<file path="config.mk">
export PLATFORM = ihp-sg13g2
export DESIGN_NAME = glitch_sequencer
export DESIGN_NICKNAME = d
export VERILOG_FILES = /design/src/rtl/glitch_sequencer.sv
export SDC_FILE = /design/constraint.sdc
export NUM_CORES = 1
export LEC_CHECK = 0
export BUFFER_PORTS_ARGS = -buffer_cell sg13g2_buf_4
export CORE_MARGIN = 25
export CORE_UTILIZATION = 45
export DETAILED_ROUTE_END_ITERATION = 6
export GPL_TIMING_DRIVEN = 0
export PLACE_DENSITY = 0.76
export SYNTH_ARGS = -nofsm -noshare
export SYNTH_HDL_FRONTEND = slang
export SYNTH_SLANG_ARGS = --single-unit
export TNS_END_PERCENT = 5
</file>
<file path="constraint.sdc">
create_clock -name clk -period 2.6 [get_ports clk]
set_input_delay 0.52 -clock clk [delete_from_list [all_inputs] [get_ports clk]]
set_output_delay 0.52 -clock clk [all_outputs]
set_load 0.03 [all_outputs]
</file>
<file path="src/rtl/glitch_sequencer.sv">
// Glitch program sequencer: walks a registered program ROM (one-cycle read latency for both
// the instruction and the delay table) and drives glitch_out, programmed delays and trigger waits.
module glitch_sequencer #(
  parameter int unsigned PROG_LEN = 14,
  parameter int unsigned PT_W     = 8,
  parameter int unsigned OUT_W    = 8
) (
  input  logic             clk,
  input  logic             reset,
  input  logic             start,
  input  logic             abort,
  input  logic             trig_in,
  input  logic [11:0]      instr,
  input  logic [31:0]      delay_len,
  output logic [PT_W-1:0]  instr_pt,
  output logic [PT_W-1:0]  delay_num,
  output logic [OUT_W-1:0] glitch_out,
  output logic             busy,
  output logic             done,
  output logic             error
);

  typedef enum logic [2:0] {
    StIdle, StFetch, StDecode, StDsel, StDarm, StDcount, StTwait, StNext
  } state_e;

  typedef enum logic [1:0] {
    OpOut   = 2'b00,
    OpWait  = 2'b01,
    OpDelay = 2'b10,
    OpHalt  = 2'b11
  } op_e;

  state_e           state_q, state_d;
  logic [PT_W-1:0]  instr_pt_q, instr_pt_d;
  logic [PT_W-1:0]  delay_num_q, delay_num_d;
  logic [OUT_W-1:0] glitch_out_q, glitch_out_d;
  logic             busy_q, busy_d;
  logic             done_q, done_d;
  logic             error_q, error_d;
  logic [31:0]      cnt_q, cnt_d;
  logic [7:0]       edge_cnt_q, edge_cnt_d;
  logic             trig_d_q;
  logic             rom_ready_q;

  op_e         op;
  logic        en;
  logic        last;
  logic [7:0]  operand;
  logic [PT_W:0] ptr_next;
  logic        start_ok;
  logic        rise;
  logic        ptr_ovf;
  logic        halt_hit;
  logic        next_last;
  logic        next_ovf;
  logic        finish;

  assign op       = op_e'(instr[11:10]);
  assign en       = instr[9];
  assign operand  = instr[8:1];
  assign last     = instr[0];

  // The ROM spends its first post-reset cycle loading, so start is held off until then.
  assign start_ok = start & rom_ready_q & ~abort;
  assign rise     = trig_in & ~trig_d_q;
  assign ptr_next = {1'b0, instr_pt_q} + (PT_W+1)'(1);
  assign ptr_ovf  = ptr_next >= (PT_W+1)'(PROG_LEN);

  assign halt_hit  = (state_q == StDecode) & en & (op == OpHalt);
  assign next_last = (state_q == StNext) & last;
  assign next_ovf  = (state_q == StNext) & ~last & ptr_ovf;
  assign finish    = halt_hit | next_last | next_ovf;

  always_ff @(posedge clk) begin
    if (reset) begin
      state_q <= StIdle;
    end else begin
      state_q <= state_d;
    end
  end

  always_comb begin
    state_d = state_q;
    unique case (state_q)
      StIdle: begin
        if (start_ok) state_d = StFetch;
      end
      StFetch: state_d = StDecode;
      StDecode: begin
        if (!en) begin
          state_d = StNext;
        end else begin
          unique case (op)
            OpOut:   state_d = StNext;
            OpDelay: state_d = StDsel;
            OpWait:  state_d = StTwait;
            OpHalt:  state_d = StIdle;
            default: state_d = StNext;
          endcase
        end
      end
      StDsel: state_d = StDarm;
      StDarm: state_d = (delay_len == 32'd0) ? StNext : StDcount;
      StDcount: begin
        if (cnt_q <= 32'd1) state_d = StNext;
      end
      StTwait: begin
        if (rise && edge_cnt_q <= 8'd1) state_d = StNext;
      end
      StNext: state_d = finish ? StIdle : StFetch;
      default: state_d = StIdle;
    endcase
    if (abort) state_d = StIdle;
  end

  always_comb begin
    instr_pt_d   = instr_pt_q;
    delay_num_d  = delay_num_q;
    glitch_out_d = glitch_out_q;
    busy_d       = busy_q;
    done_d       = 1'b0;
    error_d      = error_q;
    cnt_d        = cnt_q;
    edge_cnt_d   = edge_cnt_q;
    unique case (state_q)
      StIdle: begin
        if (start_ok) begin
          instr_pt_d = '0;
          error_d    = 1'b0;
          busy_d     = 1'b1;
        end
      end
      StDecode: begin
        if (en) begin
          unique case (op)
            OpOut:   glitch_out_d = OUT_W'(operand);
            OpDelay: delay_num_d  = PT_W'(operand);
            OpWait:  edge_cnt_d   = (operand == 8'd0) ? 8'd1 : operand;
            OpHalt:  ;
            default: ;
          endcase
        end
      end
      StDarm: cnt_d = delay_len;
      StDcount: begin
        // Counter bottoms out at 1; the exit is taken on that cycle.
        if (cnt_q > 32'd1) cnt_d = cnt_q - 32'd1;
      end
      StTwait: begin
        if (rise && edge_cnt_q != 8'd0) edge_cnt_d = edge_cnt_q - 8'd1;
      end
      StNext: begin
        if (next_ovf) begin
          error_d = 1'b1;
        end else if (!finish) begin
          instr_pt_d = ptr_next[PT_W-1:0];
        end
      end
      default: ;
    endcase
    if (finish) begin
      busy_d = 1'b0;
      done_d = 1'b1;
    end
    // Abort freezes pointers and the error flag; only the pattern and busy are cleared.
    if (abort) begin
      instr_pt_d   = instr_pt_q;
      delay_num_d  = delay_num_q;
      glitch_out_d = '0;
      busy_d       = 1'b0;
      done_d       = 1'b0;
      error_d      = error_q;
    end
  end

  always_ff @(posedge clk) begin
    if (reset) begin
      instr_pt_q   <= '0;
      delay_num_q  <= '0;
      glitch_out_q <= '0;
      busy_q       <= 1'b0;
      done_q       <= 1'b0;
      error_q      <= 1'b0;
      cnt_q        <= '0;
      edge_cnt_q   <= '0;
      trig_d_q     <= 1'b0;
      rom_ready_q  <= 1'b0;
    end else begin
      instr_pt_q   <= instr_pt_d;
      delay_num_q  <= delay_num_d;
      glitch_out_q <= glitch_out_d;
      busy_q       <= busy_d;
      done_q       <= done_d;
      error_q      <= error_d;
      cnt_q        <= cnt_d;
      edge_cnt_q   <= edge_cnt_d;
      trig_d_q     <= trig_in;
      rom_ready_q  <= 1'b1;
    end
  end

  assign instr_pt   = instr_pt_q;
  assign delay_num  = delay_num_q;
  assign glitch_out = glitch_out_q;
  assign busy       = busy_q;
  assign done       = done_q;
  assign error      = error_q;

endmodule

</file>
<file path="ihp-sg13g2_excerpts/config.mk">
# Excerpt of ihp-sg13g2/config.mk
# A value set with ?= is a default, which the design's own settings replace.
export DONT_USE_CELLS += \
sg13g2_lgcp_1 \
sg13g2_sighold \
sg13g2_slgcp_1 \
sg13g2_dfrbp_2
export MIN_ROUTING_LAYER    ?= Metal2
export MAX_ROUTING_LAYER    ?= Metal5
</file>
<file path="ihp-sg13g2_excerpts/tech.lef">
# Excerpt of ihp-sg13g2/lef/sg13g2_tech.lef
LAYER Metal2
  TYPE ROUTING ;
  DIRECTION VERTICAL ;
  PITCH 0.48 ;
  WIDTH 0.20 ;
END Metal2
LAYER Metal3
  TYPE ROUTING ;
  DIRECTION HORIZONTAL ;
  PITCH 0.42 ;
  WIDTH 0.20 ;
END Metal3
LAYER Metal4
  TYPE ROUTING ;
  DIRECTION VERTICAL ;
  PITCH 0.48 ;
  WIDTH 0.20 ;
END Metal4
LAYER Metal5
  TYPE ROUTING ;
  DIRECTION HORIZONTAL ;
  PITCH 0.42 ;
  WIDTH 0.20 ;
END Metal5
# Excerpt of ihp-sg13g2/lef/sg13g2_stdcell.lef
SITE CoreSite
  CLASS CORE ;
  SIZE 0.48 BY 3.78 ;
END CoreSite
</file>
<file path="ihp-sg13g2_excerpts/setRC.tcl">
# Excerpt of ihp-sg13g2/setRC.tcl
# kohm/um and pF/um, for estimates until the routed wires are extracted.
set_layer_rc -layer Metal2 -resistance 2.53519E-03 -capacitance 1.69121E-04
set_layer_rc -layer Metal3 -resistance 1.54329E-03 -capacitance 1.82832E-04
set_layer_rc -layer Metal4 -resistance 6.31424E-04 -capacitance 1.66454E-04
set_layer_rc -layer Metal5 -resistance 6.84051E-04 -capacitance 8.57431E-05
set_wire_rc -signal -resistance 2.07259E-03 -capacitance 1.73072E-04
set_wire_rc -clock -resistance 2.48603E-03 -capacitance 1.44812E-04
</file>
<file path="ihp-sg13g2_excerpts/cells.lib">
/* An excerpt, not the whole library; the values are those that the flow read. It holds, for a
   selection of cell families, the type with the most total area after synthesis of the first run.
   It also covers part of the worst setup path after layout of the first run. Some of that path's
   arcs have their delay table, with only the index points near the path's slews and loads. Further
   tables are examples, with their first few index points only. Other cells, attributes and tables
   are omitted. */
/* ihp-sg13g2/lib/sg13g2_stdcell_typ_1p20V_25C.lib */
library (sg13g2_stdcell_typ_1p20V_25C) {
  delay_model : table_lookup;
  capacitive_load_unit (1,pf);
  leakage_power_unit : "1pW";
  time_unit : "1ns";
  voltage_unit : "1V";
  input_threshold_pct_fall : 50;
  input_threshold_pct_rise : 50;
  nom_temperature : 25;
  nom_voltage : 1.2;
  output_threshold_pct_fall : 50;
  output_threshold_pct_rise : 50;
  slew_lower_threshold_pct_fall : 20;
  slew_lower_threshold_pct_rise : 20;
  slew_upper_threshold_pct_fall : 80;
  slew_upper_threshold_pct_rise : 80;
  operating_conditions (sg13g2_stdcell_typ_1p20V_25C) {
    process : 1;
    temperature : 25;
    voltage : 1.2;
  }
  lu_table_template (TIMING_DELAY_7x7ds1) {
    variable_1 : input_net_transition;
    variable_2 : total_output_net_capacitance;
  }
  power_lut_template (passive_POWER_7x1ds1) {
    variable_1 : input_transition_time;
  }
  cell (sg13g2_a21oi_1) {
    area : 9.072;
    cell_leakage_power : 114.477;
    pin (Y) {
      direction : "output";
      function : "!((A1*A2)+B1)";
    }
    pin (A1) {
      direction : "input";
      capacitance : 0.00301392;
      rise_capacitance : 0.00298592;
      fall_capacitance : 0.00304192;
    }
    pin (A2) {
      direction : "input";
      capacitance : 0.00304949;
      rise_capacitance : 0.00309582;
      fall_capacitance : 0.00300316;
    }
    pin (B1) {
      direction : "input";
      capacitance : 0.00287829;
      rise_capacitance : 0.0029488;
      fall_capacitance : 0.00280779;
    }
  }
  cell (sg13g2_a21oi_2) {
    area : 14.5152;
    pin (Y) {
      direction : "output";
      function : "!((A1*A2)+B1)";
      timing () {
        related_pin : "A2";
        timing_sense : negative_unate;
        timing_type : combinational;
        cell_fall (TIMING_DELAY_7x7ds1) {
          index_1 ("0.0966, 0.174, 0.3294, 0.6408");
          index_2 ("0.0468, 0.078, 0.1296");
          values ( \
            "0.175312, 0.239961, 0.345859", \
            "0.20758, 0.274904, 0.381935", \
            "0.26087, 0.336004, 0.449969", \
            "0.344108, 0.436008, 0.566609" \
          );
        }
      }
    }
    pin (A1) {
      direction : "input";
      capacitance : 0.00581304;
      rise_capacitance : 0.00575811;
      fall_capacitance : 0.00586796;
    }
    pin (A2) {
      direction : "input";
      capacitance : 0.00608028;
      rise_capacitance : 0.00617136;
      fall_capacitance : 0.0059892;
    }
    pin (B1) {
      direction : "input";
      capacitance : 0.00564011;
      rise_capacitance : 0.00578165;
      fall_capacitance : 0.00549856;
    }
  }
  cell (sg13g2_buf_4) {
    area : 14.5152;
    pin (X) {
      direction : "output";
      function : "A";
      timing () {
        related_pin : "A";
        timing_sense : positive_unate;
        timing_type : combinational;
        cell_fall (TIMING_DELAY_7x7ds1) {
          index_1 ("0.0966, 0.174");
          index_2 ("0.001, 0.0936");
          values ( \
            "0.0998451, 0.165055", \
            "0.124525, 0.191821" \
          );
        }
      }
    }
    pin (A) {
      direction : "input";
      capacitance : 0.00370215;
      rise_capacitance : 0.0038592;
      fall_capacitance : 0.00354511;
    }
  }
  cell (sg13g2_dfrbpq_1) {
    area : 48.9888;
    cell_leakage_power : 510.516;
    pin (Q) {
      direction : "output";
      function : "IQ";
      timing () {
        related_pin : "CLK";
        timing_sense : non_unate;
        timing_type : rising_edge;
        cell_fall (TIMING_DELAY_7x7ds1) {
          index_1 ("0.0186, 0.0966");
          index_2 ("0.001, 0.0234");
          values ( \
            "0.154285, 0.209118", \
            "0.191894, 0.246853" \
          );
        }
      }
    }
    pin (CLK) {
      direction : "input";
      capacitance : 0.00276968;
      rise_capacitance : 0.00296935;
      fall_capacitance : 0.00253673;
      internal_power () {
        rise_power (passive_POWER_7x1ds1) {
          index_1 ("0.0186, 0.0966, 0.174");
          values ( \
            "0.0110468, 0.0106605, 0.0106869" \
          );
        }
      }
    }
    pin (D) {
      direction : "input";
      capacitance : 0.00141962;
      rise_capacitance : 0.00140953;
      fall_capacitance : 0.00142972;
    }
    pin (RESET_B) {
      direction : "input";
      capacitance : 0.00508666;
      rise_capacitance : 0.00509659;
      fall_capacitance : 0.00507838;
    }
    ff (IQ,IQN) {
      clear : "RESET_B'";
      clocked_on : "CLK";
      next_state : "D";
    }
  }
  cell (sg13g2_nand2_1) {
    area : 7.2576;
    cell_leakage_power : 81.2456;
    pin (Y) {
      direction : "output";
      function : "!(A*B)";
    }
    pin (A) {
      direction : "input";
      capacitance : 0.00288593;
      rise_capacitance : 0.00292764;
      fall_capacitance : 0.00284422;
    }
    pin (B) {
      direction : "input";
      capacitance : 0.00297812;
      rise_capacitance : 0.00309603;
      fall_capacitance : 0.0028602;
    }
  }
  cell (sg13g2_nand4_1) {
    area : 10.8864;
    pin (Y) {
      direction : "output";
      function : "!(A*B*C*D)";
      timing () {
        related_pin : "C";
        timing_sense : negative_unate;
        timing_type : combinational;
        cell_fall (TIMING_DELAY_7x7ds1) {
          index_1 ("0.174, 0.3294, 0.6408");
          index_2 ("0.001, 0.0234");
          values ( \
            "0.122763, 0.31317", \
            "0.149237, 0.359991", \
            "0.184844, 0.43981" \
          );
        }
      }
    }
    pin (A) {
      direction : "input";
      capacitance : 0.00287103;
      rise_capacitance : 0.00290247;
      fall_capacitance : 0.00283958;
    }
    pin (B) {
      direction : "input";
      capacitance : 0.00301034;
      rise_capacitance : 0.00310698;
      fall_capacitance : 0.00291369;
    }
    pin (C) {
      direction : "input";
      capacitance : 0.00302907;
      rise_capacitance : 0.00313842;
      fall_capacitance : 0.00291972;
    }
    pin (D) {
      direction : "input";
      capacitance : 0.00299934;
      rise_capacitance : 0.00312127;
      fall_capacitance : 0.00287742;
    }
  }
  cell (sg13g2_nor2_1) {
    area : 7.2576;
    cell_leakage_power : 82.9235;
    pin (Y) {
      direction : "output";
      function : "!(A+B)";
    }
    pin (A) {
      direction : "input";
      capacitance : 0.00304068;
      rise_capacitance : 0.00301218;
      fall_capacitance : 0.00306918;
    }
    pin (B) {
      direction : "input";
      capacitance : 0.00291906;
      rise_capacitance : 0.00299277;
      fall_capacitance : 0.00284534;
    }
  }
  cell (sg13g2_o21ai_1) {
    area : 9.072;
    cell_leakage_power : 126.64;
    pin (Y) {
      direction : "output";
      function : "!((A1+A2)*B1)";
    }
    pin (A1) {
      direction : "input";
      capacitance : 0.00337155;
      rise_capacitance : 0.00346418;
      fall_capacitance : 0.00327892;
    }
    pin (A2) {
      direction : "input";
      capacitance : 0.0033406;
      rise_capacitance : 0.00352754;
      fall_capacitance : 0.00315366;
    }
    pin (B1) {
      direction : "input";
      capacitance : 0.00320963;
      rise_capacitance : 0.00329962;
      fall_capacitance : 0.00311964;
    }
  }
}
</file>
== The excerpt's cells in the synthesized netlist of the first run ==
{| class="wikitable"
|+ Instances and area
! cell type !! number !! total area (um^2)
|-
| dfrbpq_1 || 72 || 3527.2
|-
| nand2_1 || 72 || 522.5
|-
| o21ai_1 || 53 || 480.8
|-
| a21oi_1 || 49 || 444.5
|-
| nor2_1 || 51 || 370.1
|-
| nand4_1 || 7 || 76.2
|-
| a21oi_2 || 2 || 29.0
|-
| buf_4 || 1 || 14.5
|-
| other types (24) || 234 || 2316.3
|-
| total || 541 || 7781.3
|}

== Cell delays on the worst setup path of the routed design of the first run ==
With extracted wires. A load is pins plus wire; the timer also models wire resistance, so a delay can differ from the table's value at that load.

* Path type: reg2reg
* Launch clock arrival: 0.3359 ns

{| class="wikitable"
|+ Arcs
! cell type !! timing arc !! transitions !! wire delay to the input (ns) !! slew at the input (ns) !! fanout !! load capacitance (pF) !! arc delay (ns)
|-
| dfrbpq_1 || CLK -> Q || rise -> fall || 0.0000 || 0.0341 || 5 || 0.0227 || 0.2147
|-
| nor4_2 || B -> Y || fall -> rise || 0.0003 || 0.0767 || 6 || 0.0292 || 0.2948
|-
| nand4_1 || C -> Y || rise -> fall || 0.0006 || 0.2939 || 5 || 0.0220 || 0.3363
|-
| nor3_2 || A -> Y || fall -> rise || 0.0002 || 0.2949 || 2 || 0.0161 || 0.2001
|-
| buf_8 || A -> X || rise -> rise || 0.0002 || 0.1536 || 3 || 0.0093 || 0.1152
|-
| buf_1 || A -> X || rise -> rise || 0.0001 || 0.0251 || 8 || 0.0439 || 0.1750
|-
| a21oi_2 || A2 -> Y || rise -> fall || 0.0003 || 0.1836 || 8 || 0.0484 || 0.2139
|-
| buf_4 || A -> X || fall -> fall || 0.0007 || 0.1648 || 3 || 0.0207 || 0.1358
|-
| buf_1 || A -> X || fall -> fall || 0.0001 || 0.0352 || 8 || 0.0482 || 0.1700
|-
| a21oi_2 || A1 -> Y || fall -> rise || 0.0009 || 0.1534 || 1 || 0.0042 || 0.0875
|-
| nor2b_2 || B_N -> Y || rise -> rise || 0.0000 || 0.0645 || 1 || 0.0038 || 0.1092
|}

* Data arrival time: 2.3917 ns
* Required time: 2.8169 ns
* Setup slack: 0.4252 ns

==> out/qor.yml, run 1 <==
sta:
  hold_viol_final: 0
  rsz0062_at_grt: "false"
  setup_violations: 0
  drv_fanout: 1
  drv_slew: 0
  holdWs_ns: 0.2893
  maxSlewHeadroom: 0.8671
  worst_pin_slew_ns: 0.3332
  period_needed_ns: 2.175
  fin_worst_skew_ns: 0.004933
  max_freq_ghz: 0.4598
  min_period_over_period: 0.8365
  tns_ns: 0
grt:
  grt.overflow.total: 0
  grt_max_degree: 17
  antenna_found_initial: 0
  grt_pass1_wl_microns: 29690
  track_usage: 0.07870
  grt_pass1_vias: 4395
route:
  drc: 0
  via_count: 4520
  drtAntennaViolNets: 0
  viasPerCell: 6.133
  drt_first_pass_iters: 6
  finalWirelength_microns: 19210
  avgRoutedWirePerCell_microns: 26.06
  drt_iter0_drc: 334
worst_setup_path:
  r2r_setup_slack_ns: 0.43
  reg2reg_from: "cnt_q[5]"
  endpoint_kind: "register"
  cp_max_fo: 8
  worstRegToRegCells: 10
  timing.rr.end: "cnt_q[28]"
  worstPathRequired_ns: 2.82
  crit_arrival_ns: 2.39
  startpoint_type: "register"
  worstSetupPathType: "register to register"
min_path:
  hold_end: "instr_pt[5]"
  hold_depth: 1
  hold_start: "instr_pt[5]"
  hold_path.class: "register to register"
synthesis:
  synth_cell_types: 32
  seq_area_frac_synth: 0.4533
  netlist.area_leader.share: 0.4533
  yosys_warnings: 1
  avgSynthCellArea_sq_um: 14.38
  synthCells: 541
  synthTopCellsByArea: "dfrbpq_1 (45%), nand2_1 (6.7%), o21ai_1 (6.2%), a21oi_1 (5.7%), nor2_1 (4.8%)"
  ys_seq_elements: 72
  synth_area_sq_um: 7782
  yosysTopAreaCell: "dfrbpq_1"
die:
  die-area_sq_um: 32940
  num_tap_cells: 0
  placementRows: 34
  io_pins: 76
  initial_utilization: 0.4621
  coreArea_sq_um: 16840
  die_h_microns: 181.5
  die_w_microns: 181.5
clocking:
  cts.clk_slew.worst_paths_ns: 0.03
  clkLatencyLatePin_ns: 0.34
  cts.sinks: 72
  clockRootBuffer: "buf_4"
  cts_setup_buffers: 0
  ctsResizeCount: 0
  hold_buffers: 0
  htree_levels: 4
  cts_buffers: 17
  cts_buffer_depth: 2
  tritoncts: "built"
outcome:
  violations: "max-fanout violations"
  status: "finished, violations left"
cells_and_area:
  fillers: 931
  seqCellArea_sq_um: 3527
  multi_input_area_sq_um: 3828
  nets: 780
  final_cell_mix: "buf_4 (76), nand2_1 (72), dfrbpq_1 (72), tiehi (72), buf_1 (55)"
  syn_to_final_growth_pct: 28.44
  layout_commonest_cell: "buf_4"
  antennaDiodeCount: 0
  drive_above_1_share: 0.1411
place:
  gp_congestion: 0.5561
  post-dp-hpwl_microns: 15540
  io_buffers: 74
power_and_ir_drop:
  ir_drop_mv: 2.833
  powerDensity_nw_per_um2: 240.7
  leakage_uw: 0.4838
run:
  drv_cap: 0
[synthesized netlist by cell type, drive strengths merged]
master,instances
a221oi,8
nor2,51
nand3b,6
nor3,32
nor2b,7
inv,23
nor4,22
nand4,7
or3,2
buf,36
dfrbpq,72
a22oi,17
nand2,72
tiehi,1
or2,5
nand2b,14
mux2,7
a21o,15
and4,1
or4,2
and3,3
o21ai,53
a21oi,51
nand3,13
and2,21
[worst max path at each step]
stage                   from            end  depth (start not counted)  slack [ns]
floorplan           instr[9]  edge_cnt_q[6]                          8        1.14
global placement    cnt_q[5]       cnt_q[7]                          7        0.84
detailed placement  cnt_q[5]       cnt_q[7]                          9        0.46
CTS                 cnt_q[5]       cnt_q[7]                          9        0.45
global route        cnt_q[5]      cnt_q[11]                          9        0.24
finish              cnt_q[5]      cnt_q[28]                         10        0.43
[through the flow]
step	total power [uW]	util	cells	cell area [sq um]	setup slack (ns)
after floorplan	1562	-	612	8297	1.138
after global placement	1624	0.5565	686	9371	0.8418
after detailed placement	1627	0.5677	712	9560	0.4617
after CTS	2414	0.5935	737	9996	0.4493
after global routing	2477	0.5935	737	9996	0.2446
final	2406	0.5935	737	9996	0.4252
[cells by family after synthesis]
family | synth area share
and+or+nand+nor | 0.2898
muxes | 0.01632
AOI/OAI and AO/OA | 0.1858
other | 0.0009327
buffers and inverters | 0.05386
DFF | 0.4533
[worst max-delay path, cell delays in order (launching register included)]
cell	delay [ns]
dfrbpq_1	0.21
nor4_2	0.29
nand4_1	0.34
nor3_2	0.20
buf_8	0.12
buf_1	0.17
a21oi_2	0.21
buf_4	0.14
buf_1	0.17
a21oi_2	0.09
nor2b_2	0.11
[power by group]
part | switching (uW) | internal, uW
Clock | 318 | 473
Combinational | 60.9 | 53.2
Sequential | 0.665 | 1500
Total | 380 | 2030
[routing by layer]
metal	routed length, microns	part of all wire	track usage
Metal5	0	0	0
Metal4	1243	0.065	0.004450
Metal3	8863	0.46	0.1240
Metal2	9098	0.47	0.1947
[final cells by class]
cell class,instances,share of cell area
Inverter,23,0.01252
Buffer,36,0.02941
Tie cell,72,0.05228
Timing Repair Buffer,100,0.1263
Sequential cell,72,0.3529
Clock buffer,17,0.03921
Multi-Input combinational cell,409,0.3830
Clock inverter,8,0.004357
[registers in the layout (all words and copies together) (netlist names)]
register / count
instr_pt: 8
done: 1
trig_d_q: 1
rom_ready_q: 1
glitch_out: 8
edge_cnt_q: 8
cnt_q: 32
state_q: 3
error: 1
busy: 1
delay_num: 8
Power figures use the tool's default switching activity.
==> run 2: changes to the inputs <==
Clock period 2.6 ns to 2.3 ns, I/O delays scaled along.
==> run 2 against run 1 <==
  * The flow still finishes with violations (max-fanout violations)
  * Setup slack got worse by 0.20 ns
  * Routed wire length increased by 0.27%
  * Non-clock buffer count increased by 1
  * Count of clock-buffer cells in the layout unchanged
  * Utilization about the same
  * Sequential share of layout area about the same
  * Final cell count increased by 0.14%
  * Hold slack about the same
  * Sequential power increased by 13%
  * Final area about the same
  * Global-route usage unchanged
  * Critical path depth decreased by 1
  * Largest cell class unchanged
==> out/qor.yml, run 2 (synthesis results as in run 1) <==
clocking:
  tritoncts: "built"
  cts.sinks: 72  # unchanged
  cts_buffer_depth: 2  # unchanged
  htree_levels: 4  # unchanged
  cts_buffers: 17  # unchanged
  cts.clk_slew.worst_paths_ns: 0.03  # about the same
  ctsResizeCount: 0  # unchanged
  clkLatencyLatePin_ns: 0.34  # about the same
  clockRootBuffer: "buf_4"
power_and_ir_drop:
  switchingPower_uw: 428.7  # +13%
  pwr-share-seq: 0.624  # about the same
  p_clk_frac: 0.329  # about the same
  switching_share: 0.1577  # about the same
  internal_power_uw: 2290  # +13%
  leakage_uw: 0.4835  # about the same
  combPwrFrac: 0.047  # about the same
  power.total_uw: 2719  # +13%
  ir_drop_mv: 3.214  # +13%
  powerDensity_nw_per_um2: 271.8  # +13%
sta:
  min_period_over_period: 0.9006  # +0.06413
  setup_violations: 0  # unchanged
  drv_slew: 0  # unchanged
  worst_pin_slew_ns: 0.3281  # -0.005096 ns
  tns_ns: 0  # unchanged
  hold_viol_final: 0  # unchanged
  drv_fanout: 1  # unchanged
  rsz0062_at_grt: "false"
  holdWs_ns: 0.2893  # -0.000009000 ns
  max_freq_ghz: 0.4828  # +5.0%
  maxSlewHeadroom: 0.8692  # +0.002033
  fin_worst_skew_ns: 0.005346  # +0.0004131 ns
  period_needed_ns: 2.071  # -0.1035 ns
worst_setup_path:
  worstPathRequired_ns: 2.49  # -0.33 ns
  cp_max_fo: 8  # unchanged
  worstSetupPathType: "register to register"
  startpoint_type: "register"
  crit_arrival_ns: 2.26  # -0.13 ns
  endpoint_kind: "register"
die:
  io_pins: 76  # unchanged
  die_h_microns: 181.5  # unchanged
  placementRows: 34  # unchanged
  die_w_microns: 181.5  # unchanged
  num_tap_cells: 0  # unchanged
  coreArea_sq_um: 16840  # unchanged
  die-area_sq_um: 32940  # unchanged
  initial_utilization: 0.4621  # unchanged
route:
  finalWirelength_microns: 19260  # +0.27%
  via_count: 4508  # -0.27%
  drt_first_pass_iters: 5  # -1
  drc: 0  # unchanged
  drt_iter0_drc: 323  # -3.3%
  avgRoutedWirePerCell_microns: 26.09  # +0.13%
  drtAntennaViolNets: 0  # unchanged
  viasPerCell: 6.108  # -0.40%
cells_and_area:
  multi_input_area_sq_um: 3828  # unchanged
  layout_commonest_cell: "buf_4"
  fillers: 931  # unchanged
  regMostFlops: "cnt_q"
  drive_above_1_share: 0.1409  # -0.0001912
  nets: 781  # +0.13%
  seqCellArea_sq_um: 3527  # unchanged
  final_cell_mix: "buf_4 (76), nand2_1 (72), dfrbpq_1 (72), tiehi (72), buf_1 (56)"
  postLayoutCellArea_sq_um: 10000  # about the same
  antennaDiodeCount: 0  # unchanged
  largest_register_ffs: 32  # unchanged
  syn_to_final_growth_pct: 28.54  # about the same
place:
  io_buffers: 74  # unchanged
  dpl_cell_area_sq_um: 9560  # unchanged
  post-dp-hpwl_microns: 15540  # unchanged
  gp_congestion: 0.5561  # unchanged
min_path:
  hold_path.class: "register to register"
grt:
  grt_pass1_wl_microns: 29690  # unchanged
  grt_pass1_vias: 4395  # unchanged
  grt.overflow.total: 0  # unchanged
  track_usage: 0.07870  # unchanged
  grt_max_degree: 17  # unchanged
  antenna_found_initial: 0  # unchanged
outcome:
  violations: "max-fanout violations"
  status: "finished, violations left"
run:
  drv_cap: 0  # unchanged
==> run 2: cell types whose count changed in the layout (fill, tap and decap cells not counted) <==
| cell | change |
|---|---|
| buf_1 | +1 |
==> run 2: per-layer routing <==
| layer | GRT usage | wire (microns) |
|---|---|---|
| Metal5 | 0 | 0 |
| Metal4 | 0.004450 | 1340 |
| Metal2 | 0.1947 | 8990 |
| Metal3 | 0.1240 | 8927 |
==> run 2: cell type report <==
cell class | instances | area share
clock buffers | 17 | 0.03918
flip-flops and latches | 72 | 0.3526
clock inverters | 8 | 0.004353
inverters | 23 | 0.01252
tie cells | 72 | 0.05224
multi-input cells | 409 | 0.3827
plain buffers | 36 | 0.02939
repair buffers | 101 | 0.1270
==> run 2: worst paths after layout <==
kind | from | to | slack, ns | cells after the start
hold / removal | instr_pt[5] | instr_pt[5] | 0.29 | 1
setup reg to reg | cnt_q[18] | cnt_q[11] | 0.23 | 9
hold reg to reg | instr_pt[5] | instr_pt[5] | 0.29 | 1
setup / recovery | cnt_q[18] | cnt_q[11] | 0.23 | 9
==> run 2: worst max-delay path, stage by stage (launching register included) <==
cell and delay, ns:
dfrbpq_1 0.20, nor4_1 0.25, nand4_1 0.30, nor3_2 0.19, buf_8 0.12, buf_1 0.17
a21oi_2 0.21, buf_4 0.14, buf_1 0.17, a221oi_1 0.17
==> run 2: power groups by stage <==
stage / clock (uW) / combinational [uW] / sequential (uW)
floorplan: 0 / 52.6 / 1710
detailed placement: 0 / 126 / 1710
finish: 894 / 129 / 1700
global placement: 0 / 122 / 1710
CTS: 907 / 127 / 1700
global route: 964 / 142 / 1690
==> run 2: repair_timing <==
action,4_1_cts,5_1_grt
setup endpoints to repair,0,3
endpoints found under the hold margin,0,0
setup buffers,0,1
hold buffers,0,0
==> run 2: stage by stage <==
stage                     utilization  cells  setup WS (ns)
after floorplan                     -    612         0.8600
after global routing           0.5939    738        0.02892
after detailed placement       0.5677    712         0.1617
after global placement         0.5565    686         0.5418
after CTS                      0.5935    737         0.1493
final                          0.5939    738         0.2286
==> run 3: changes to the inputs <==
Settings changed: CORE_MARGIN 25 to unset, CORE_UTILIZATION 45 to 51, PLACE_DENSITY 0.76 to 0.83.
==> run 3 against run 2 <==
  * The run still ends with max-fanout violations unresolved
  * Sequential power about the same
  * Clock skew up 0.0020 ns
  * Global-route usage up 2.3 points
  * Routed wire length down 2.0%
  * First-iteration DRC count up 37%
  * Utilization up 8.0 points
  * Setup slack worse by 0.0032 ns
  * Critical path type unchanged
==> out/qor.yml, run 3 (synthesis results as in run 1) <==
outcome:
  status: "finished, violations left"
  violations: "max-fanout violations"
power_and_ir_drop:
  ir_drop_mv: 11.34  # +250%
  leakage_uw: 0.3644  # -25%
  powerDensity_nw_per_um2: 271.6  # about the same
cells_and_area:
  antennaDiodeCount: 0  # unchanged
  layout_commonest_cell: "buf_4"
  final_cell_mix: "buf_4 (76), nand2_1 (72), dfrbpq_1 (72), tiehi (72), buf_1 (59)"
  drive_above_1_share: 0.1404  # -0.0005705
  regMostFlops: "cnt_q"
  nets: 784  # +0.38%
  largest_register_ffs: 32  # unchanged
  syn_to_final_growth_pct: 28.82
sta:
  rsz0062_at_grt: "false"
  maxSlewHeadroom: 0.8617  # -0.007458
  hold_viol_final: 0  # unchanged
  tns_ns: 0  # unchanged
  min_period_over_period: 0.9020  # +0.001374
  drv_fanout: 1  # unchanged
  drv_slew: 0  # unchanged
  fin_worst_skew_ns: 0.007364  # +0.002019 ns
  period_needed_ns: 2.075  # +0.003160 ns
  max_freq_ghz: 0.4820  # -0.15%
  setup_violations: 0  # unchanged
  worst_pin_slew_ns: 0.3468  # +0.01870 ns
  worst_slack_ns: 0.2255  # -0.003160 ns
  holdWs_ns: 0.2895  # +0.0002560 ns
worst_setup_path:
  cp.depth: 9  # unchanged
  slowest_delay_ns: 0.30  # about the same
  path_buf_inv: 4  # unchanged
  endpoint: "cnt_q[11]"
  reg2reg_from: "cnt_q[9]"
  crit_chain: "nor4_1, nand4_1, nor3_2, buf_8, buf_1, a21oi_2, buf_4, buf_1, a221oi_1"
  worstSetupPathType: "register to register"
  crit_arrival_ns: 2.25  # about the same
  worstRegToRegCells: 9  # unchanged
  cp_max_fo: 8  # unchanged
  r2r_setup_slack_ns: 0.23  # about the same
  path_delay_family: "simple AND/OR/NAND/NOR gates"
  worstPathRequired_ns: 2.48  # about the same
  endpoint_kind: "register"
  timing.rr.end: "cnt_q[11]"
  startpoint_type: "register"
  critPathLaunch: "cnt_q[9]"
  crit_slowest_cell: "nor4_1"
  timing.critical_path.mode_cell: "buf_1"
grt:
  grt.overflow.total: 0  # unchanged
  track_usage: 0.1014  # +0.02273
  grt_pass1_wl_microns: 29590  # -0.31%
  grt_pass1_vias: 4495  # +2.3%
  grt_max_degree: 17  # unchanged
  antenna_found_initial: 0  # unchanged
clocking:
  hold_buffers: 0  # unchanged
  htree_levels: 4  # unchanged
  ctsResizeCount: 0  # unchanged
  cts.sinks: 72  # unchanged
  cts_buffers: 17  # unchanged
  clockRootBuffer: "buf_4"
  tritoncts: "built"
  cts.clk_slew.worst_paths_ns: 0.04  # about the same
  cts_buffer_depth: 2  # unchanged
  clkLatencyLatePin_ns: 0.33  # about the same
die:
  initial_utilization: 0.5236  # +0.06148
  die-area_sq_um: 25130  # -24%
  coreArea_sq_um: 14860  # -12%
  io_pins: 76  # unchanged
  die_h_microns: 158.5  # -13%
  num_tap_cells: 0  # unchanged
  die_w_microns: 158.5  # -13%
  placementRows: 32  # -5.9%
place:
  dp_slack_ns: 0.1119  # -0.04982 ns
  post-dp-hpwl_microns: 14940  # -3.9%
  io_buffers: 74  # unchanged
  gp_congestion: 0.5356  # -3.7%
min_path:
  hold_path.class: "register to register"
  hold_start: "instr_pt[5]"
route:
  viasPerCell: 6.356  # +4.1%
  avgRoutedWirePerCell_microns: 25.46  # -2.4%
  drc: 0  # unchanged
  finalWirelength_microns: 18870  # -2.0%
  drt_iter0_drc: 443  # +37%
  via_count: 4710  # +4.5%
  drt_first_pass_iters: 5  # unchanged
  drtAntennaViolNets: 0  # unchanged
run:
  drv_cap: 0  # unchanged
-- run 3: metal layers --
metal,up-vias,track usage,wire (microns),part of all wire
Metal2,2156,0.2529,8847,0.47
Metal1,2276,-,-,-
Metal5,-,0,50,0.0026
Metal3,269,0.1573,8370,0.44
Metal4,9,0.007846,1599,0.085
-- run 3: cell type report --
type / instances / area, sq um
Buffer: 36 / 293.9
Tie cell: 72 / 522.5
Sequential cell: 72 / 3527
Timing Repair Buffer: 104 / 1292
Clock buffer: 17 / 391.9
Fill cell: 738 / 4839
Multi-Input combinational cell: 409 / 3828
Clock inverter: 8 / 43.55
Inverter: 23 / 125.2
-- run 3: worst min-delay path by stage --
stage / cells after the start / end / slack [ns]
final: 1 / instr_pt[5] / 0.29
after global routing: 3 / delay_num[0] / 0.29
after CTS: 3 / delay_num[0] / 0.29
after detailed placement: 1 / instr_pt[7] / 0.29
after global placement: 2 / cnt_q[19] / 0.28
after floorplan: 2 / cnt_q[19] / 0.27
-- run 3: where the power goes --
group | total (uW) | internal, uW | switching (uW)
Clock | 896 | 534 | 361
Combinational | 131 | 60.3 | 70.5
Sequential | 1700 | 1690 | 0.917
-- run 3: timing repair --
item | CTS | global route
endpoints found under the hold margin | 0 | 0
setup endpoints to repair | 0 | 3
setup buffers | 0 | 4
-- run 3: through the flow --
stage / instances / cell area, sq um / utilization / total power, uW
floorplan: 612 / 8297 / - / 1766
global placement: 686 / 9371 / 0.6305 / 1835
detailed placement: 712 / 9560 / 0.6432 / 1840
CTS: 737 / 9996 / 0.6725 / 2730
global route: 741 / 10020 / 0.6744 / 2803
finish: 741 / 10020 / 0.6744 / 2722
